**src/rtl/rs_issue_queue.sv**
```systemverilog
// rtl/rs_issue_queue.sv - reservation station: CDB operand wakeup, oldest-ready issue
// Age is kept as a pairwise matrix: older_q[j][i] set means entry j was allocated before entry i.
module rs_issue_queue #(
    parameter  int DEPTH   = 4,
    parameter  int NUM_CDB = 2,
    parameter  int TAG_W   = 6,
    parameter  int DATA_W  = 32,
    parameter  int OP_W    = 10,
    parameter  int IMM_W   = 32,
    localparam int CNT_W   = $clog2(DEPTH + 1)
) (
    input  logic                      clk,
    input  logic                      reset,
    input  logic                      kill_i,
    input  logic                      in_valid_i,
    output logic                      in_ready_o,
    input  logic [OP_W-1:0]           in_op_i,
    input  logic [TAG_W-1:0]          in_dest_i,
    input  logic                      in_v1_i,
    input  logic [DATA_W-1:0]         in_opr1_i,
    input  logic                      in_v2_i,
    input  logic [DATA_W-1:0]         in_opr2_i,
    input  logic [IMM_W-1:0]          in_imm_i,
    input  logic [NUM_CDB-1:0]        cdb_valid_i,
    input  logic [NUM_CDB*TAG_W-1:0]  cdb_tag_i,
    input  logic [NUM_CDB*DATA_W-1:0] cdb_data_i,
    output logic                      out_valid_o,
    input  logic                      out_ready_i,
    output logic [OP_W-1:0]           out_op_o,
    output logic [TAG_W-1:0]          out_dest_o,
    output logic [DATA_W-1:0]         out_opr1_o,
    output logic [DATA_W-1:0]         out_opr2_o,
    output logic [IMM_W-1:0]          out_imm_o,
    output logic [CNT_W-1:0]          count_o
);

    logic [DEPTH-1:0]            busy_q, busy_d;
    logic [DEPTH-1:0]            v1_q, v1_d, v2_q, v2_d;
    logic [DEPTH-1:0][DEPTH-1:0] older_q, older_d;
    logic [CNT_W-1:0]            count_q, count_d;
    logic [OP_W-1:0]             op_q   [DEPTH];
    logic [OP_W-1:0]             op_d   [DEPTH];
    logic [TAG_W-1:0]            dest_q [DEPTH];
    logic [TAG_W-1:0]            dest_d [DEPTH];
    logic [DATA_W-1:0]           opr1_q [DEPTH];
    logic [DATA_W-1:0]           opr1_d [DEPTH];
    logic [DATA_W-1:0]           opr2_q [DEPTH];
    logic [DATA_W-1:0]           opr2_d [DEPTH];
    logic [IMM_W-1:0]            imm_q  [DEPTH];
    logic [IMM_W-1:0]            imm_d  [DEPTH];

    logic [DEPTH-1:0] free, alloc_oh, ready, sel;
    logic             alloc_go, issue_go;
    logic [DATA_W:0]  byp1, byp2, wk;

    // Returns {hit, data}; scanning downward lets the lowest matching port win.
    function automatic logic [DATA_W:0] cdb_match(input logic [TAG_W-1:0] tag);
        logic [DATA_W:0] r;
        r = '0;
        for (int k = NUM_CDB - 1; k >= 0; k--) begin
            if (cdb_valid_i[k] && cdb_tag_i[k*TAG_W +: TAG_W] == tag)
                r = {1'b1, cdb_data_i[k*DATA_W +: DATA_W]};
        end
        return r;
    endfunction

    assign in_ready_o = (count_q < CNT_W'(DEPTH));
    assign count_o    = count_q;
    assign free       = ~busy_q;
    assign alloc_oh   = free & (~free + 1'b1);
    assign ready      = busy_q & v1_q & v2_q;
    assign alloc_go   = in_valid_i && in_ready_o && !kill_i;
    assign issue_go   = out_valid_o && out_ready_i;

    always_comb begin
        sel        = ready;
        out_op_o   = '0;
        out_dest_o = '0;
        out_opr1_o = '0;
        out_opr2_o = '0;
        out_imm_o  = '0;
        for (int i = 0; i < DEPTH; i++) begin
            for (int j = 0; j < DEPTH; j++) begin
                if (j != i && ready[j] && older_q[j][i])
                    sel[i] = 1'b0;
            end
        end
        for (int i = 0; i < DEPTH; i++) begin
            if (sel[i]) begin
                out_op_o   = op_q[i];
                out_dest_o = dest_q[i];
                out_opr1_o = opr1_q[i];
                out_opr2_o = opr2_q[i];
                out_imm_o  = imm_q[i];
            end
        end
        out_valid_o = (|ready) && !kill_i;
    end

    always_comb begin
        busy_d  = busy_q;
        v1_d    = v1_q;
        v2_d    = v2_q;
        older_d = older_q;
        op_d    = op_q;
        dest_d  = dest_q;
        opr1_d  = opr1_q;
        opr2_d  = opr2_q;
        imm_d   = imm_q;
        count_d = count_q + CNT_W'(alloc_go) - CNT_W'(issue_go);
        byp1    = cdb_match(in_opr1_i[TAG_W-1:0]);
        byp2    = cdb_match(in_opr2_i[TAG_W-1:0]);
        wk      = '0;

        for (int i = 0; i < DEPTH; i++) begin
            if (busy_q[i] && !v1_q[i]) begin
                wk = cdb_match(opr1_q[i][TAG_W-1:0]);
                if (wk[DATA_W]) begin
                    v1_d[i]   = 1'b1;
                    opr1_d[i] = wk[DATA_W-1:0];
                end
            end
            if (busy_q[i] && !v2_q[i]) begin
                wk = cdb_match(opr2_q[i][TAG_W-1:0]);
                if (wk[DATA_W]) begin
                    v2_d[i]   = 1'b1;
                    opr2_d[i] = wk[DATA_W-1:0];
                end
            end
            if (issue_go && sel[i])
                busy_d[i] = 1'b0;
            if (alloc_go && alloc_oh[i]) begin
                busy_d[i] = 1'b1;
                op_d[i]   = in_op_i;
                dest_d[i] = in_dest_i;
                imm_d[i]  = in_imm_i;
                v1_d[i]   = in_v1_i | byp1[DATA_W];
                opr1_d[i] = (!in_v1_i && byp1[DATA_W]) ? byp1[DATA_W-1:0] : in_opr1_i;
                v2_d[i]   = in_v2_i | byp2[DATA_W];
                opr2_d[i] = (!in_v2_i && byp2[DATA_W]) ? byp2[DATA_W-1:0] : in_opr2_i;
                // New entry is younger than every other slot; stale bits for free slots are rewritten when they allocate.
                for (int j = 0; j < DEPTH; j++) begin
                    older_d[i][j] = 1'b0;
                    if (j != i)
                        older_d[j][i] = 1'b1;
                end
            end
        end

        if (kill_i) begin
            busy_d  = '0;
            count_d = '0;
        end
    end

    always_ff @(posedge clk) begin
        if (reset) begin
            busy_q  <= '0;
            v1_q    <= '0;
            v2_q    <= '0;
            older_q <= '0;
            count_q <= '0;
        end else begin
            busy_q  <= busy_d;
            v1_q    <= v1_d;
            v2_q    <= v2_d;
            older_q <= older_d;
            count_q <= count_d;
        end
    end

    always_ff @(posedge clk) begin
        op_q   <= op_d;
        dest_q <= dest_d;
        opr1_q <= opr1_d;
        opr2_q <= opr2_d;
        imm_q  <= imm_d;
    end

endmodule

```
**config.mk**
```make
export PLATFORM = asap7
export DESIGN_NAME = rs_issue_queue
export DESIGN_NICKNAME = d
export VERILOG_FILES = /design/src/rtl/rs_issue_queue.sv
export SDC_FILE = /design/constraint.sdc
export NUM_CORES = 1
export LEC_CHECK = 0
export ABC_AREA = 1
export BUFFER_PORTS_ARGS = -buffer_cell BUFx2_ASAP7_75t_R
export CAP_MARGIN = 15
export CORE_ASPECT_RATIO = 1.75
export CORE_MARGIN = 1
export CORE_UTILIZATION = 45
export CORNER = BC
export CTS_CLUSTER_SIZE = 40
export DETAILED_ROUTE_END_ITERATION = 6
export SYNTH_ARGS = -nofsm -noshare
export SYNTH_HDL_FRONTEND = slang
export SYNTH_SLANG_ARGS = --single-unit
```
**constraint.sdc**
```tcl
# times in ps, capacitances in fF
create_clock -name clk -period 330 [get_ports clk]
set_input_delay 33 -clock clk [delete_from_list [all_inputs] [get_ports clk]]
set_output_delay 33 -clock clk [all_outputs]
set_load 1 [all_outputs]
```
**asap7_excerpts/config.mk**
```make
# Some lines of asap7/config.mk
# The design's config.mk overrides what is set with ?=.
export DONT_USE_CELLS          = *x1p*_ASAP7* *xp*_ASAP7*
export DONT_USE_CELLS          += SDF* ICG*
export IO_PLACER_H             ?= M4
export IO_PLACER_V             ?= M5
export PLACE_DENSITY ?= 0.60
export MIN_ROUTING_LAYER       ?= M2
export MIN_CLK_ROUTING_LAYER   ?= M4
export MAX_ROUTING_LAYER       ?= M7
```
**asap7_excerpts/tech.lef**
```lef
# Some lines of asap7/lef/asap7_tech_1x_201209.lef
LAYER M2
  TYPE ROUTING ;
  DIRECTION HORIZONTAL ;
  WIDTH 0.018 ;
  PITCH 0.045 0.036 ;
END M2
LAYER M3
  TYPE ROUTING ;
  DIRECTION VERTICAL ;
  PITCH 0.036 ;
  WIDTH 0.018 ;
END M3
LAYER M4
  TYPE ROUTING ;
  DIRECTION HORIZONTAL ;
  PITCH 0.048 ;
  WIDTH 0.024 ;
END M4
LAYER M5
  TYPE ROUTING ;
  DIRECTION VERTICAL ;
  PITCH 0.048 ;
  WIDTH 0.024 ;
END M5
LAYER M6
  TYPE ROUTING ;
  DIRECTION HORIZONTAL ;
  PITCH 0.064 ;
  WIDTH 0.032 ;
END M6
LAYER M7
  TYPE ROUTING ;
  DIRECTION VERTICAL ;
  PITCH 0.064 ;
  WIDTH 0.032 ;
  TYPE ROUTING ;
  DIRECTION VERTICAL ;
END M7
# Some lines of asap7/lef/asap7sc7p5t_28_R_1x_220121a.lef
SITE asap7sc7p5t
  CLASS CORE ;
  SIZE 0.054 BY 0.270 ;
END asap7sc7p5t
```
**asap7_excerpts/setRC.tcl**
```tcl
# Some lines of asap7/setRC.tcl
# kohm/um and fF/um, for estimates until the routed wires are extracted.
set_layer_rc -layer M2 -resistance 4.62311E-02 -capacitance 1.84542E-01
set_layer_rc -layer M3 -resistance 3.63251E-02 -capacitance 1.53955E-01
set_layer_rc -layer M4 -resistance 2.03083E-02 -capacitance 1.89434E-01
set_layer_rc -layer M5 -resistance 1.93005E-02 -capacitance 1.71593E-01
set_layer_rc -layer M6 -resistance 1.18619E-02 -capacitance 1.76146E-01
set_layer_rc -layer M7 -resistance 1.25311E-02 -capacitance 1.47030E-01
set_wire_rc -signal -resistance 3.23151E-02 -capacitance 1.73323E-01
set_wire_rc -clock -resistance 5.13971E-02 -capacitance 1.44549E-01
```
**asap7_excerpts/cells.lib**
```liberty
/* An excerpt, not the whole library; the values are those that the flow read. It holds, for a
   selection of cell families, the type with the most instances after synthesis of run 1. Some cells
   of the worst setup path after synthesis of run 1 are included. Delay tables are given for some
   arcs of that path, cut to the rows and columns near its slews and loads. Further tables are
   examples, with their first few index points only. All files have the units and conditions of the
   first. Everything else is left out. */
/* asap7/lib/NLDM/asap7sc7p5t_INVBUF_RVT_FF_nldm_220122.lib.gz */
library (asap7sc7p5t_INVBUF_RVT_FF_nldm_211120) {
  delay_model : table_lookup;
  capacitive_load_unit (1,ff);
  leakage_power_unit : "1pW";
  time_unit : "1ps";
  voltage_unit : "1V";
  input_threshold_pct_fall : 50;
  input_threshold_pct_rise : 50;
  nom_temperature : 0;
  nom_voltage : 0.77;
  output_threshold_pct_fall : 50;
  output_threshold_pct_rise : 50;
  slew_lower_threshold_pct_fall : 10;
  slew_lower_threshold_pct_rise : 10;
  slew_upper_threshold_pct_fall : 90;
  slew_upper_threshold_pct_rise : 90;
  operating_conditions (PVT_0P77V_0C) {
    process : 1;
    temperature : 0;
    voltage : 0.77;
  }
  lu_table_template (delay_template_7x7_x1) {
    variable_1 : input_net_transition;
    variable_2 : total_output_net_capacitance;
  }
  cell (INVx1_ASAP7_75t_R) {
    area : 0.04374;
    pin (Y) {
      direction : output;
      function : "!A";
      timing () {
        related_pin : "A";
        timing_sense : negative_unate;
        timing_type : combinational;
        cell_rise (delay_template_7x7_x1) {
          index_1 ("5, 10, 20");
          index_2 ("0.72, 1.44");
          values ( \
            "5.14806, 7.10554", \
            "6.61307, 8.77241", \
            "8.68634, 11.5546" \
          );
        }
      }
    }
    pin (A) {
      direction : input;
      capacitance : 0.683716;
    }
  }
}
/* asap7/lib/NLDM/asap7sc7p5t_OA_RVT_FF_nldm_211120.lib.gz */
library (asap7sc7p5t_OA_RVT_FF_nldm_211120) {
  lu_table_template (delay_template_7x7_x1) {
    variable_1 : input_net_transition;
    variable_2 : total_output_net_capacitance;
  }
  cell (OAI21x1_ASAP7_75t_R) {
    area : 0.11664;
    leakage_power () {
      value : 91.5746;
    }
    pin (Y) {
      direction : output;
      function : "(!A1 * !A2) + (!B)";
      timing () {
        related_pin : "A2";
        timing_sense : negative_unate;
        timing_type : combinational;
        cell_rise (delay_template_7x7_x1) {
          index_1 ("10, 20, 40, 80");
          index_2 ("0.72, 1.44");
          values ( \
            "8.79694, 10.7015", \
            "10.6223, 12.7978", \
            "13.2696, 15.9262", \
            "17.2274, 20.5181" \
          );
        }
      }
    }
    pin (A1) {
      direction : input;
      capacitance : 1.23921;
    }
    pin (A2) {
      direction : input;
      capacitance : 1.07892;
    }
    pin (B) {
      direction : input;
      capacitance : 1.37889;
    }
  }
}
/* asap7/lib/NLDM/asap7sc7p5t_SIMPLE_RVT_FF_nldm_211120.lib.gz */
library (asap7sc7p5t_SIMPLE_RVT_FF_nldm_250407) {
  lu_table_template (delay_template_7x7) {
    variable_1 : input_net_transition;
    variable_2 : total_output_net_capacitance;
  }
  power_lut_template (power_template_7x7) {
    variable_1 : input_transition_time;
    variable_2 : total_output_net_capacitance;
  }
  cell (NAND2x1_ASAP7_75t_R) {
    area : 0.08748;
    cell_leakage_power : 73.0228;
    leakage_power () {
      value : 73.0228;
    }
    pin (Y) {
      direction : output;
      function : "(!A) + (!B)";
      internal_power () {
        related_pin : "B";
        rise_power (power_template_7x7) {
          index_1 ("5, 10, 20");
          index_2 ("0.72, 1.44, 2.88");
          values ( \
            "0.258992, 0.283162, 0.305277", \
            "0.236216, 0.257186, 0.281577", \
            "0.228164, 0.240709, 0.257539" \
          );
        }
      }
    }
    pin (A) {
      direction : input;
      capacitance : 1.07898;
    }
    pin (B) {
      direction : input;
      capacitance : 1.08055;
    }
  }
  cell (NOR2x1_ASAP7_75t_R) {
    area : 0.08748;
    cell_leakage_power : 45.8729;
    leakage_power () {
      value : 45.8729;
    }
    pin (Y) {
      direction : output;
      function : "(!A * !B)";
      timing () {
        related_pin : "B";
        timing_sense : negative_unate;
        timing_type : combinational;
        cell_fall (delay_template_7x7) {
          index_1 ("10, 20");
          index_2 ("0.72, 1.44, 2.88");
          values ( \
            "7.09374, 9.07232, 12.5792", \
            "8.81029, 11.4265, 15.6103" \
          );
        }
      }
    }
    pin (A) {
      direction : input;
      capacitance : 1.08944;
    }
    pin (B) {
      direction : input;
      capacitance : 1.10419;
    }
  }
}
/* asap7/lib/NLDM/asap7sc7p5t_SEQ_RVT_FF_nldm_220123.lib */
library (asap7sc7p5t_SEQ_RVT_FF_nldm_220123) {
  lu_table_template (delay_template_7x7) {
    variable_1 : input_net_transition;
    variable_2 : total_output_net_capacitance;
  }
  power_lut_template (passive_power_template_7x1) {
    variable_1 : input_transition_time;
  }
  cell (DFFHQNx1_ASAP7_75t_R) {
    area : 0.2916;
    leakage_power () {
      value : 150.698;
    }
    pin (QN) {
      direction : output;
      function : "IQN";
      timing () {
        related_pin : "CLK";
        timing_sense : non_unate;
        timing_type : rising_edge;
        cell_fall (delay_template_7x7) {
          index_1 ("5, 10");
          index_2 ("0.72, 1.44, 2.88");
          values ( \
            "32.221, 35.789, 41.5655", \
            "33.746, 37.3171, 43.095" \
          );
        }
      }
    }
    pin (CLK) {
      direction : input;
      capacitance : 0.52201;
      internal_power () {
        when : "(!D * !QN)";
        fall_power (passive_power_template_7x1) {
          index_1 ("5, 10, 20");
          values ( \
            "0.729938, 0.724046, 0.718802" \
          );
        }
      }
    }
    pin (D) {
      direction : input;
      capacitance : 0.62135;
    }
    ff (IQN,IQNN) {
      clocked_on : "CLK";
      next_state : "!D";
    }
  }
}
```
# --- Word level (Yosys, flattened, before mapping) ---
# Index checks and enable logic that the tools add are counted.
totals:
  register_bits: 475
  out_inout_bits: 117
  word_cells: 309
classes:
  add_sub_neg: 3
  order_cmp: 1
  eq_ne: 20
  mux: 129
  bitwise: 7
  n_reduce_logical: 104
ops:
  columns: ["operator", "n"]
  rows:
  - ["$mux 32", 38]
  - ["$mux 33", 28]
  - ["$eq 6x6->1", 20]
  - ["$logic_and 1x1->1", 54]
  - ["$mux 1", 52]
  - ["$reduce_bool 2->1", 26]
  - ["$mux 10", 4]
  - ["$mux 6", 4]
  - ["$reduce_and 2->1", 8]
  - ["$and 4x4->4", 3]
  - ["$logic_not 1->1", 11]
  - ["$mux 4", 2]
  - ["$not 4->4", 2]
  - ["$reduce_or 2->1", 4]
  - ["$mux 5", 1]
  - ["$add 4x1->4 const B", 1]
  - ["$reduce_or 4->1", 1]
  - ["$add 3x1->3", 1]
  - ["$lt 3x3->1 const B", 1]
  - ["$sub 3x1->3", 1]
  - ["$or 1x1->1", 2]

# --- Depth between registers and ports, before layout ---
# Gate-level depths: netlist of run 1.
depth:
  ltp_word: 10
  depth_mapped: 13

# --- Worst setup path before layout of run 1 ---
# Ideal clock, no wire load.
synth_timing:
  kind: "register to output"
  from: "reg busy_q[1]"
  to: "out out_opr2_o[5]"
  t_arrival_ps: 227.7
  slack_ps: 69.3
  stages_incl_launch_ff: 13
  cell_sequence: "DFFHQNx1 > BUFx2 > INVx1 > AND3x1 > OA21x2 > AND2x2 > BUFx2 > INVx1 > BUFx2 > BUFx2 > OAI21x1 > NOR2x1 > OAI21x1"
synth_via:
  elab_chain_cells: 10
  word_cells_on_any_way: 19
  cone_classes: "mux (14); bitwise (2); reduce/logical (3)"
synth_lines:
  columns: ["item", "line", "source"]
  rows:
  - ["start, declared", "37", "logic [DEPTH-1:0] busy_q, busy_d;"]
  - ["start signal, assigned", "164", "busy_q <= busy_d;"]
  - ["$and 4x4->4 * (2 in series)", "71", "assign ready = busy_q & v1_q & v2_q;"]
  - ["$logic_and 1x1->1", "84", "if (j != i && ready[j] && older_q[j][i])"]
  - ["$mux 1 (3 in series)", "84", null]
  - ["$mux 32 (3 in series)", "89", "if (sel[i]) begin"]
  - ["$mux 32 *", "89", null]
  - ["end, declared", "32", "output logic [DATA_W-1:0] out_opr2_o,"]
# Every way passes the cells marked *; elsewhere a longest branch is shown, timed or not.

# --- Worst setup path in the final report of run 1 ---
layout_timing:
  from: "reg v1_q[1]"
  to: "out out_imm_o[3]"
layout_via:
  elab_chain_cells: 10
  word_cells_on_any_way: 19
  cone_classes: "mux (14); bitwise (2); reduce/logical (3)"
layout_lines:
  columns: ["item", "line", "source"]
  rows:
  - ["start, declared", "38", "logic [DEPTH-1:0] v1_q, v1_d, v2_q, v2_d;"]
  - ["start signal, assigned", "165", "v1_q <= v1_d;"]
  - ["$and 4x4->4 * (2 in series)", "71", null]
  - ["$logic_and 1x1->1", "84", null]
  - ["$mux 1 (3 in series)", "84", null]
  - ["$mux 32 (3 in series)", "89", null]
  - ["$mux 32 *", "89", null]
  - ["end, declared", "33", "output logic [IMM_W-1:0] out_imm_o,"]
# Marked as above.

# --- The excerpt's cells in the synthesized netlist of run 1 ---
synth_cells_by_type:
  columns: ["cell", "n", "total_area_um2"]
  rows:
  - ["NAND2x1", 833, 72.871]
  - ["NOR2x1", 799, 69.897]
  - ["DFFHQNx1", 475, 138.510]
  - ["OAI21x1", 413, 48.172]
  - ["INVx1", 312, 13.647]
  - ["other types (29)", 2005, 229.577]
  - ["total", 4837, 572.673]

# --- Slew, load and delay along the worst setup path after synthesis of run 1 ---
# Ideal clock, no wire load.
synth_path_start:
  kind: "register to output"
  launch_clk_at_ps: 0.0
synth_path_arcs:
  columns: ["cell", "pins", "edges", "input_transition_ps", "output_load_fF", "cell_delay_ps", "t_out_ps"]
  rows:
  - ["DFFHQNx1", "CLK to QN", "rise to fall", 0.0, 0.58, 30.0, 30.0]
  - ["BUFx2", "A to Y", "fall to fall", 12.0, 6.01, 22.0, 51.9]
  - ["INVx1", "A to Y", "fall to rise", 17.9, 1.26, 10.3, 62.2]
  - ["AND3x1", "C to Y", "rise to rise", 12.4, 1.74, 21.6, 83.8]
  - ["OA21x2", "B to Y", "rise to rise", 15.1, 0.58, 16.5, 100.4]
  - ["AND2x2", "B to Y", "rise to rise", 6.4, 0.58, 13.5, 113.8]
  - ["BUFx2", "A to Y", "rise to rise", 6.0, 3.57, 16.4, 130.3]
  - ["INVx1", "A to Y", "rise to fall", 13.7, 2.31, 11.0, 141.3]
  - ["BUFx2", "A to Y", "fall to fall", 14.3, 6.77, 23.6, 164.9]
  - ["BUFx2", "A to Y", "fall to fall", 19.8, 10.79, 30.1, 195.0]
  - ["OAI21x1", "A2 to Y", "fall to rise", 29.5, 1.10, 13.2, 208.2]
  - ["NOR2x1", "B to Y", "rise to fall", 16.9, 1.08, 9.5, 217.6]
  - ["OAI21x1", "A2 to Y", "fall to rise", 12.5, 1.00, 10.0, 227.7]
synth_path_end:
  t_arrival_ps: 227.7
  t_required_ps: 297.0
  slack_ps: 69.3

==> impl_results.rst, run 1 <==
.. list-table::
   :header-rows: 1

   * - Metric
     - Value
   * - Worst hold path class
     - primary input to flop
   * - Highest ir drop seen on vdd
     - about 0.012 V
   * - Worst-margin pin slew
     - 180 ps
   * - CTS max path bufs
     - 3
   * - Dominant cell by count in the synthesized netlist
     - NAND2x1_ASAP7_75t_R
   * - Worst slew slack as a fraction of its limit
     - 43.9%
   * - End of the worst register-to-register path
     - opr1_q[15]
   * - Async set-or-reset flop fraction in the synthesized netlist
     - 0%
   * - Path type of the worst setup path
     - flop to primary output
   * - Htree depth
     - 1
   * - Synth area leader
     - DFFHQNx1_ASAP7_75t_R
   * - Worst setup slack after placement
     - 29.1 ps
   * - Kind of cell adding the most delay to the critical path
     - simple AND/OR/NAND/NOR gates
   * - Clock group share of total power
     - 32.2%
   * - Overall power consumption
     - between 6 and 7 mW
   * - Period utilization
     - 106%
   * - Slowest library cell on the worst path
     - DFFHQNx1_ASAP7_75t_R
   * - Vias after detailed routing
     - 44300
   * - # rows
     - 174
   * - Achievable Freq
     - 2860 MHz
   * - Number of setup violations in the final report
     - 90
   * - Most common cell on crit path
     - BUFx3_ASAP7_75t_R
   * - CTS tree
     - built
   * - Clock latency on the worst-skew pair
     - 70 ps
   * - HPWL Detailed
     - 12300 um
   * - Terminating pin of the worst hold path
     - opr2_q[27]
   * - Routed len/inst
     - about 3.0 um
   * - Max Fanout on Critical Path
     - 26
   * - P&R area growth vs syn
     - 16.6%
   * - Mean instance size in the synthesized netlist
     - 0.118 um2
   * - Ratio of cells with drive above 1 in the final layout
     - 27.5%
   * - DR vias/cell
     - 7.52
   * - Combined buffer and inverter count along the critical path
     - 4
   * - # diodes
     - 0
   * - Leading post-synthesis cells by cell area
     - DFFHQNx1_ASAP7_75t_R 24%, NAND2x1_ASAP7_75t_R 13%, NOR2x1_ASAP7_75t_R 12%, NOR3x1_ASAP7_75t_R 9.7%, OAI21x1_ASAP7_75t_R 8.4%
   * - Min-Delay Path Depth
     - 5
   * - First drt pass iteration count
     - 6
   * - Antenna violation net count after detailed routing
     - 0
   * - Post-Route Setup TNS
     - -717 ps
   * - Core box area
     - between 1000 and 1500 um2
   * - Critical path data required time
     - 297 ps
   * - Critical-path cell list
     - INVx1 > AND3x1 > OA21x2 > AND2x6 > BUFx3 > BUFx10 > NOR3x1 > NOR2x1 > OAI21x1 > BUFx3
   * - Cell area after synthesis
     - ~570 um2
   * - Area fraction of the dominant cell type after synthesis
     - ~24%
   * - Wire length of the first global-routing pass
     - ~25000 um
   * - Net switching power figure
     - 1.92 mW
   * - Register bit count reported by yosys
     - roughly 480
   * - Clock skew after layout
     - 9.36 ps
   * - Pwr Density
     - 9480 nW/um2
   * - Worst reg2reg startpoint
     - opr1_q[1]
   * - Total routing usage reported by global routing
     - 14.3%
   * - Shortest period the worst path allows
     - about 350 ps
   * - Most used flip-flop cell after synthesis
     - DFFHQNx1_ASAP7_75t_R
   * - WL final
     - approximately 18000 um
   * - Slack of the worst reg-to-reg path
     - 35 ps
   * - Violations in the final reports
     - negative setup slack
   * - Die Y
     - 49.2 um
   * - Max-cap check violation count
     - 0
   * - Die extent in x
     - roughly 29 um
   * - Number of input and output port buffers inserted
     - approximately 310
   * - Aggregate global routing overflow
     - 0
   * - Highest cell delay on the worst timing path
     - 47 ps
   * - DRC marker count from the first detailed-route iteration
     - 465
   * - Type of destination of the critical path
     - primary output
   * - Netlist cell types
     - 34
   * - Top cells by count, synth
     - 833 x NAND2x1_ASAP7_75t_R, 799 x NOR2x1_ASAP7_75t_R, 475 x DFFHQNx1_ASAP7_75t_R, 413 x OAI21x1_ASAP7_75t_R, 375 x BUFx2_ASAP7_75t_R
   * - Count of nets after finishing
     - 5629
   * - Setup crit start kind
     - flop
   * - Clock sink count
     - roughly 480
   * - Number of global-route vias before repair
     - slightly below 40000
   * - Source of the worst hold timing path
     - cdb_data_i[59]
   * - Maximum number of pins on one net before global-route repair
     - 54
   * - Effective utilization at floorplan
     - 45.3%
   * - Combinational share of power
     - 22.3%
   * - Boundary pin count
     - 314
   * - Fraction of the yosys area taken by sequential cells
     - 24.2%
   * - Synth Warn #
     - 1
   * - Die area
     - 1420 um2
   * - Setup ws final
     - -19.4 ps
   * - Total count of max-transition violations in the final report
     - 0
   * - Clock Root Buffer
     - BUFx16f_ASAP7_75t_R
   * - Net count of the mapped netlist
     - 5035
   * - Remaining routing DRC violations
     - 0
   * - CTS Buf Count
     - 25
   * - Cells on worst reg2reg path
     - 12
   * - Final hold violations
     - 0
   * - Seq pwr share
     - between 40% and 50%
   * - Clock-pin slew reported for the worst setup and hold paths after clock tree synthesis
     - ~17 ps
   * - Internal cell power
     - 4.41 mW
   * - RSZ-0062 raised after global routing
     - true
   * - GPL Wtd Cong
     - 0.617
   * - LEAKAGE
     - around 490 nW
   * - Switch share
     - between 30% and 40%
   * - Crit path DAT
     - ~320 ps
   * - Number of instances in the synthesized netlist
     - 4837
   * - Run status
     - complete, but fails checks
-- area by class of cell --
class	count	area, um2
Sequential cell	475	139
Inverter	317	14.2
Timing Repair inverter	2	0.248
Clock inverter	11	1.94
Clock buffer	34	12.5
Fill cell	6874	596
Multi-Input combinational cell	3614	393
Timing Repair Buffer	996	95.0
Tap cell	436	12.7
-- stage by stage --
stage | hold slack [ps] | instance area [um2] | std cells | utilization (%)
floorplan | 36.6 | 573 | 4837 | -
global placement | 44.9 | 601 | 5372 | 47.5
detailed placement | 45.3 | 601 | 5372 | 47.5
CTS | 0.0123 | 655 | 5823 | 51.8
global route | 4.21 | 668 | 5885 | 52.9
finish | 8.26 | 668 | 5885 | 52.9
-- per-layer routing --
layer | vias to the layer above | part of all wire [%] | routed length [um] | track usage, %
M1 | 16600 | - | - | -
M2 | 24800 | 35 | 6100 | 30.9
M3 | 2460 | 53 | 9290 | 32.2
M4 | 298 | 9.5 | 1680 | 2.91
M5 | 2 | 2.9 | 507 | 2.78
M6 | 2 | 0 | 0 | 0
M7 | - | 0.063 | 11 | 0.0807
-- timing repair --
| action | 4_1_cts | 5_1_grt |
|---|---|---|
| hold endpoints to repair | 422 | 0 |
| gates cloned | 23 | 6 |
| hold buffers | 346 | 0 |
| pin swaps | 70 | 51 |
| setup buffers | 38 | 56 |
| setup endpoints to repair | 112 | 112 |
| resized for setup | 203 | 103 |
-- worst min-delay path: cells and delay by family --
kind	cells	cell delay, ps
AND/OR/NAND/NOR	2	12
buffers and inverters	1	20
AO/OA/AOI/OAI	2	20
-- layout by cell type, fill, tap and decap left out, drive strengths merged --
master	count
OA211	6
NOR2	802
AND3	61
FA	1
INV	327
OAI21	413
AOI211	5
NAND3	215
NOR3	345
OA21	109
CKINVDC	3
AND4	1
AND2	155
OR3	5
OR4	4
BUF	1030
DFFHQN	475
OAI22	3
NAND2	845
XOR2	72
AOI21	204
AO21	321
XNOR2	44
AOI22	3
-- registers in the layout (all words and copies together) (netlist names) --
signal,flops
imm_q,128
v1_q,4
busy_q,4
v2_q,4
op_q,40
opr1_q,128
older_q,12
dest_q,24
count_o,3
opr2_q,128
-- power by group through the flow --
stage,sequential (mW),clock (mW),combinational (mW)
after floorplan,2.88,0,1.16
after global placement,2.94,0,1.27
after detailed placement,2.94,0,1.28
after CTS,2.87,2.05,1.40
after global routing,2.89,2.11,1.47
final,2.88,2.04,1.41
-- worst max-delay path by stage --
stage | startpoint | to | slack (ps) | cells after the start
floorplan | busy_q[1] | out_opr2_o[5] | 69 | 12
global placement | busy_q[1] | out_opr1_o[17] | 30 | 9
detailed placement | busy_q[1] | out_opr1_o[17] | 29 | 9
CTS | busy_q[1] | out_opr1_o[18] | -14 | 11
global route | v1_q[1] | out_imm_o[3] | -28 | 10
finish | v1_q[1] | out_imm_o[3] | -19 | 10
-- cell families after synthesis --
| family | after synthesis | share of synthesized area, % |
|---|---|---|
| flops | 475 | 24.2 |
| xor+xnor | 116 | 3.26 |
| simple gates | 2433 | 44.5 |
| compound gates | 1064 | 19.8 |
| buf+inv | 748 | 8.20 |
| fa+ha+maj | 1 | 0.0356 |
No activity file was read; power rests on OpenSTA's default activity.
==> run 2: changes to the inputs <==
- RECOVER_POWER: not set -> 25
- SKIP_LAST_GASP: not set -> 1
==> impl_results.rst, run 2 (synthesis results as in run 1) <==
.. list-table::
   :header-rows: 1

   * - Metric
     - Value
   * - Core box area
     - 1260 um2 (unchanged)
   * - Top Registers
     - imm_q x128, opr1_q x128, opr2_q x128
   * - Clock Root Buffer
     - BUFx16f_ASAP7_75t_R
   * - GPL Wtd Cong
     - 0.617 (unchanged)
   * - Effective utilization at floorplan
     - 45.3% (unchanged)
   * - Most common cell on crit path
     - OAI21x1_ASAP7_75t_R
   * - Total placed cells including tap cells
     - 5372 (unchanged)
   * - Violations in the final reports
     - negative setup slack
   * - Max-cap check violation count
     - 0 (unchanged)
   * - Run status
     - complete, but fails checks
   * - Final hold violations
     - 0 (unchanged)
   * - Most frequent cells in the layout
     - 829 x NAND2x1_ASAP7_75t_R, 799 x NOR2x1_ASAP7_75t_R, 639 x BUFx2_ASAP7_75t_R, 473 x DFFHQNx1_ASAP7_75t_R, 413 x OAI21x1_ASAP7_75t_R
   * - Crit path launch
     - v2_q[1]
   * - Ratio of cells with drive above 1 in the final layout
     - 27.3% (-0.20 points)
   * - # diodes
     - 0 (unchanged)
   * - Type of destination of the critical path
     - primary output
   * - Highest cell delay on the worst timing path
     - 39 ps (-8 ps)
   * - Most common cell after layout, fill and taps aside
     - NAND2x1_ASAP7_75t_R
   * - Slowest library cell on the worst path
     - DFFHQNx1_ASAP7_75t_R
   * - Number of input and output port buffers inserted
     - 313 (unchanged)
   * - Filler Cells Inserted
     - 6861 (-0.19%)
   * - Final std cells w/o fill
     - 5877 (-0.14%)
   * - Die area
     - 1420 um2 (unchanged)
   * - Total routing usage reported by global routing
     - 14.3% (about the same)
   * - Worst slew slack as a fraction of its limit
     - 20.9% (-23 points)
   * - HPWL Detailed
     - 12300 um (unchanged)
   * - Remaining routing DRC violations
     - 0 (unchanged)
   * - Seq pwr share
     - 45.5% (about the same)
   * - Total area of sequential cells
     - 139 um2 (unchanged)
   * - Maximum number of pins on one net before global-route repair
     - 54 (unchanged)
   * - CTS tree
     - built
   * - Number of setup violations in the final report
     - 94 (+4.4%)
   * - Clock group share of total power
     - 32.2% (about the same)
   * - Number of global-route vias before repair
     - 39400 (-0.056%)
   * - Switch share
     - 30.3% (about the same)
   * - Max Fanout on Critical Path
     - 27 (+3.8%)
   * - Vias after detailed routing
     - 44200 (-0.020%)
   * - Clock latency on the worst-skew pair
     - 70 ps (about the same)
   * - Critical path data required time
     - 297 ps (about the same)
   * - Source of the worst hold timing path
     - cdb_data_i[59]
   * - Net switching power figure
     - 1.92 mW (-0.13%)
   * - First drt pass iteration count
     - 6 (unchanged)
   * - RSZ-0062 raised after global routing
     - true
   * - Achievable Freq
     - 2890 MHz (+0.86%)
   * - Worst-margin pin slew
     - 253 ps (+73.4 ps)
   * - DR vias/cell
     - 7.53 (+0.12%)
   * - Setup ws final
     - -16.4 ps (+2.98 ps)
   * - Antenna violation net count after detailed routing
     - 0 (unchanged)
   * - Total count of max-transition violations in the final report
     - 0 (unchanged)
   * - Overall power consumption
     - 6.33 mW (about the same)
   * - # rows
     - 174 (unchanged)
   * - Worst hold path class
     - primary input to flop
   * - LEAKAGE
     - 482 nW (-1.0%)
   * - Count of nets after finishing
     - 5621 (-0.14%)
   * - Wire length of the first global-routing pass
     - 24800 um (about the same)
   * - Pwr Density
     - 9520 nW/um2 (+0.36%)
   * - Shortest period the worst path allows
     - 346 ps (-2.98 ps)
   * - Clock skew after layout
     - 9.26 ps (-0.107 ps)
   * - Boundary pin count
     - 314 (unchanged)
   * - WL final
     - 17600 um (-0.20%)
   * - Area of combinational cells with multiple inputs
     - 392 um2 (-0.15%)
   * - Die Y
     - 49.2 um (unchanged)
   * - Worst reg2reg startpoint
     - count_o[2]
   * - Period utilization
     - 105% (-0.90 points)
   * - Die extent in x
     - 29.0 um (unchanged)
   * - Combinational share of power
     - 22.3% (about the same)
   * - Clock sink count
     - 475 (unchanged)
   * - Aggregate global routing overflow
     - 0 (unchanged)
   * - Setup crit start kind
     - flop
   * - Path type of the worst setup path
     - flop to primary output
   * - P&R area growth vs syn
     - 16.2%
   * - Internal cell power
     - 4.41 mW (about the same)
   * - CTS Buf Count
     - 25 (unchanged)
   * - CTS max path bufs
     - 3 (unchanged)
   * - DRC marker count from the first detailed-route iteration
     - 439 (-5.6%)
   * - Htree depth
     - 1 (unchanged)
   * - Crit path DAT
     - 313 ps (-3 ps)
   * - Routed len/inst
     - 2.99 um (about the same)
   * - Critical-path cell list
     - BUFx3 > OR4x1 > AND2x2 > NAND3x2 > BUFx6f > BUFx12f > OAI21x1 > NOR2x1 > OAI21x1 > BUFx2
   * - Clock-pin slew reported for the worst setup and hold paths after clock tree synthesis
     - 18 ps (about the same)
   * - Highest ir drop seen on vdd
     - 0.0115 V (-0.32%)
-- run 2: cell count changes in the layout (fill, tap and decap cells not counted), moves of 2 or more --
cell,previous run,this run
BUFx2_ASAP7_75t_R,576,639
BUFx3_ASAP7_75t_R,262,197
NOR3x2_ASAP7_75t_R,34,32
BUFx12f_ASAP7_75t_R,37,39
BUFx6f_ASAP7_75t_R,99,87
AND2x2_ASAP7_75t_R,151,153
NOR3x1_ASAP7_75t_R,311,313
BUFx4f_ASAP7_75t_R,10,15
-- run 2: per-layer routing --
metal	vias to the layer above	GRT usage, %	routed length [um]
M1	16600	-	-
M4	286	2.91	1670
M7	-	0.0807	13
M5	4	2.77	492
M2	24800	30.9	6100
M3	2468	32.2	9270
M6	4	0	0
-- run 2: power by group through the flow --
stage / logic, mW / registers, mW / clock network (mW)
finish: 1.41 / 2.88 / 2.04
global route: 1.47 / 2.89 / 2.11
CTS: 1.40 / 2.87 / 2.05
detailed placement: 1.28 / 2.94 / 0
global placement: 1.27 / 2.94 / 0
floorplan: 1.16 / 2.88 / 0
-- run 2: through the flow --
step | TNS [ps] | utilization, % | cell area [um2] | hold WS (ps) | worst slack (ps)
after floorplan | 0 | - | 573 | 36.6 | 69.3
after global placement | 0 | 47.5 | 601 | 44.9 | 30.3
after detailed placement | 0 | 47.5 | 601 | 45.3 | 29.1
after CTS | -1049 | 51.8 | 654 | 0.0123 | -14.5
after global routing | -1896 | 52.7 | 665 | 4.21 | -26.0
final | -641 | 52.7 | 665 | 6.44 | -16.4
-- run 2: worst paths after layout --
check | slack, ps | cells past startpoint | to
worst min-delay path | 6 | 5 | opr2_q[27]
worst max-delay path | -16 | 10 | out_opr1_o[21]
worst max register to register | -8 | 7 | imm_q[93]
worst min register to register | 46 | 3 | opr2_q[50]
-- run 2: cell type report --
type | instances | area share, %
Multi-Input combinational cell | 3614 | 58.9
Sequential cell | 475 | 20.8
Timing Repair Buffer | 988 | 14.0
Inverter | 317 | 2.14
Tap cell | 436 | 1.91
Clock buffer | 34 | 1.87
Clock inverter | 11 | 0.292
Timing Repair inverter | 2 | 0.0373
-- run 2: repair_timing --
item	in CTS	in global routing
gates resized for setup	144	115
endpoints found under the setup margin	112	112
setup buffers	38	49
hold buffers	346	0
pin swaps	46	52
gates cloned	23	7
endpoints found under the hold margin	422	0
-- run 2: critical path, delay by kind of cell, from the launching register on --
family | cells | cell delay, ps
DFF | 1 | 39
and+or+nand+nor | 4 | 76
buffers and inverters | 4 | 67
AOI/OAI and AO/OA | 2 | 29
==> run 3: changes to the inputs <==
- PLACE_DENSITY: not set -> 0.67
- clock period: 330 -> 280 ps (I/O delays scaled with it)
==> impl_results.rst, run 3 (synthesis results as in run 1) <==
.. list-table::
   :header-rows: 1

   * - Metric
     - Value
   * - Total count of max-transition violations in the final report
     - 0 (unchanged)
   * - LEAKAGE
     - 487 nW (+1.1%)
   * - Max Fanout on Critical Path
     - 15 (-44%)
   * - Kind of cell adding the most delay to the critical path
     - buffers and inverters
   * - Number of input and output port buffers inserted
     - 313 (unchanged)
   * - Worst slew slack as a fraction of its limit
     - 45.0% (+24 points)
   * - Worst-margin pin slew
     - 176 ps (-77.1 ps)
   * - Htree depth
     - 1 (unchanged)
   * - Internal cell power
     - 5.21 mW (+18%)
   * - Switch share
     - 30.3% (-0.054 points)
   * - Highest cell delay on the worst timing path
     - 46 ps (+7 ps)
   * - CTS Buf Count
     - 25 (unchanged)
   * - Source of the worst hold timing path
     - in_opr2_i[9]
   * - Slowest library cell on the worst path
     - DFFHQNx1_ASAP7_75t_R
   * - Seq pwr share
     - 45.2% (-0.3 points)
   * - Count of nets after finishing
     - 5738 (+2.1%)
   * - Type of destination of the critical path
     - primary output
   * - Clock sink count
     - 475 (unchanged)
   * - Setup ws final
     - -60.4 ps (-44.0 ps)
   * - Die Y
     - 49.2 um (unchanged)
   * - Filler Cells Inserted
     - 6708 (-2.2%)
   * - Final hold violations
     - 0 (unchanged)
   * - Clock-pin slew reported for the worst setup and hold paths after clock tree synthesis
     - 17 ps (about the same)
   * - Worst hold margin
     - 8.23 ps (+1.79 ps)
   * - Clock Root Buffer
     - BUFx16f_ASAP7_75t_R
   * - P&R area growth vs syn
     - 17.5%
   * - Effective utilization at floorplan
     - 45.3% (unchanged)
   * - Number of cells on the critical path
     - 12 (+2)
   * - Critical-path cell list
     - BUFx3 > INVx2 > AND3x4 > OA21x2 > AND2x4 > INVx6 > BUFx12f > BUFx3 > OAI21x1 > NOR2x1 > OAI21x1 > BUFx2
   * - HPWL Detailed
     - 12600 um (+2.3%)
   * - Crit path launch
     - busy_q[1]
   * - Routed length on M4
     - 1550 um (-7.2%)
   * - Maximum number of pins on one net before global-route repair
     - 51 (-5.6%)
   * - CTS tree
     - built
   * - Die area
     - 1420 um2 (unchanged)
   * - Core box area
     - 1260 um2 (unchanged)
   * - Boundary pin count
     - 314 (unchanged)
   * - Clock skew after layout
     - 8.92 ps (-0.332 ps)
   * - Total placed cells including tap cells
     - 5484 (+2.1%)
   * - End of the worst register-to-register path
     - opr2_q[67]
   * - Vias after detailed routing
     - 44300 (+0.22%)
   * - Highest ir drop seen on vdd
     - 0.0115 V (-0.11%)
   * - RSZ-0062 raised after global routing
     - true
   * - Worst setup endpoint
     - out_opr1_o[22]
   * - Wire length of the first global-routing pass
     - 24100 um (-2.7%)
   * - Worst reg2reg startpoint
     - count_o[2]
   * - Clock group share of total power
     - 31.7% (-0.5 points)
   * - Routed len/inst
     - 2.79 um (-6.6%)
   * - Number of global-route vias before repair
     - 40400 (+2.5%)
   * - Run status
     - complete, but fails checks
   * - Max-cap check violation count
     - 0 (unchanged)
   * - Antenna violation net count after detailed routing
     - 0 (unchanged)
   * - Final std cells w/o fill
     - 5994 (+2.0%)
   * - Remaining routing DRC violations
     - 0 (unchanged)
   * - Combinational share of power
     - 23.1% (+0.8 points)
   * - Shortest period the worst path allows
     - 340 ps
   * - Number of setup violations in the final report
     - 208 (+120%)
   * - Top Registers
     - imm_q x128, opr1_q x128, opr2_q x128
   * - Setup crit start kind
     - flop
   * - Length of routed M3 wiring
     - 9050 um (-2.4%)
   * - Period utilization
     - 122%
   * - Die extent in x
     - 29.0 um (unchanged)
   * - Worst hold path class
     - primary input to flop
   * - Critical path data required time
     - 252 ps (-45 ps)
   * - Pwr Density
     - 11100 nW/um2 (+17%)
   * - Ratio of cells with drive above 1 in the final layout
     - 28.7% (+1.5 points)
   * - Slack of the worst reg-to-reg path
     - -36 ps (-28 ps)
   * - Aggregate global routing overflow
     - 0 (unchanged)
   * - Net switching power figure
     - 2.26 mW (+18%)
   * - # rows
     - 174 (unchanged)
   * - Total routing usage reported by global routing
     - 13.7% (-0.61 points)
   * - Cells on worst reg2reg path
     - 7 (unchanged)
   * - CTS max path bufs
     - 3 (unchanged)
   * - Total area of sequential cells
     - 139 um2 (about the same)
   * - First drt pass iteration count
     - 6 (unchanged)
   * - Most frequent cells in the layout
     - 828 x NAND2x1_ASAP7_75t_R, 799 x NOR2x1_ASAP7_75t_R, 682 x BUFx2_ASAP7_75t_R, 474 x DFFHQNx1_ASAP7_75t_R, 413 x OAI21x1_ASAP7_75t_R
   * - WL final
     - 16700 um (-4.7%)
   * - Most common cell after layout, fill and taps aside
     - NAND2x1_ASAP7_75t_R
   * - Area of combinational cells with multiple inputs
     - 391 um2 (-0.21%)
   * - Path type of the worst setup path
     - flop to primary output
   * - Crit path DAT
     - 312 ps (about the same)
   * - Violations in the final reports
     - negative setup slack
   * - Min-Delay Path Depth
     - 5 (unchanged)
   * - DRC marker count from the first detailed-route iteration
     - 588 (+34%)
   * - Achievable Freq
     - slightly below 3000 MHz
   * - Clock latency on the worst-skew pair
     - 71 ps (about the same)
   * - M2 wire length
     - 5540 um (-9.3%)
   * - GPL Wtd Cong
     - 0.640 (+3.7%)
   * - Combined buffer and inverter count along the critical path
     - 6 (+2)
   * - DR vias/cell
     - 7.40 (-1.7%)
   * - # diodes
     - 0 (unchanged)
[run 3: cell types whose count changed in the layout (fill, tap and decap cells not counted), sizes merged]
| cell | change |
|---|---|
| BUF | +120 |
| CKINVDC | +2 |
| INV | -5 |
[run 3: what timing repair did]
action / CTS / global route
endpoints found under the hold margin: 454 / 0
gates resized for setup: 100 / 106
cloned: 11 / 6
pin swaps: 16 / 47
hold buffers: 398 / 0
setup buffers: 12 / 40
endpoints found under the setup margin: 112 / 113
[run 3: cell type report]
type	count	area share [%]
Multi-Input combinational cell	3614	58.2
Sequential cell	475	20.6
Timing Repair Buffer	1107	15.1
Inverter	317	2.10
Tap cell	436	1.89
Clock buffer	35	1.83
Clock inverter	10	0.319
[run 3: worst reg2reg max path, stage delays in order (launching register included)]
cell and delay [ps]:
DFFHQNx1_ASAP7_75t_R 50, AND3x1_ASAP7_75t_R 30, BUFx2_ASAP7_75t_R 22, AND3x1_ASAP7_75t_R 78
BUFx4_ASAP7_75t_R 64, NOR3x1_ASAP7_75t_R 48, NOR2x1_ASAP7_75t_R 15, NAND2x1_ASAP7_75t_R 8
[run 3: how the worst min path moves through the flow]
stage                       to  slack (ps)
global placement    opr2_q[45]          45
finish              opr2_q[73]           8
CTS                 opr1_q[11]        0.04
detailed placement  opr2_q[38]          45
floorplan           dest_q[10]          32
global route         opr2_q[9]           2
[run 3: power by group through the flow]
stage	sequential, mW	clock, mW	combinational, mW
2_1_floorplan	3.39	0	1.36
3_3_place_gp	3.45	0	1.53
4_1_cts	3.37	2.38	1.71
5_1_grt	3.39	2.45	1.79
6_report	3.38	2.37	1.72
3_5_place_dp	3.45	0	1.54
[run 3: stage by stage]
step	utilization (%)	cell area, um2	setup TNS, ps	setup WS (ps)	power (mW)
6_report	53.2	673	-6927	-60.4	7.47
3_3_place_gp	48.5	613	-147	-6.59	4.98
5_1_grt	53.2	673	-8445	-68.7	7.63
3_5_place_dp	48.5	613	-246	-8.92	5.00
2_1_floorplan	-	573	0	24.3	4.75
4_1_cts	52.5	664	-6166	-60.2	7.46
[run 3: layer usage]
metal | track usage [%] | part of all wire [%] | vias up
M1 | - | - | 16900
M2 | 28.8 | 33 | 24600
M3 | 31.5 | 54 | 2535
M4 | 2.08 | 9.3 | 318
M5 | 3.16 | 3.4 | 8
M6 | 0.0175 | 0.012 | 2
M7 | 0.0807 | 0.066 | -
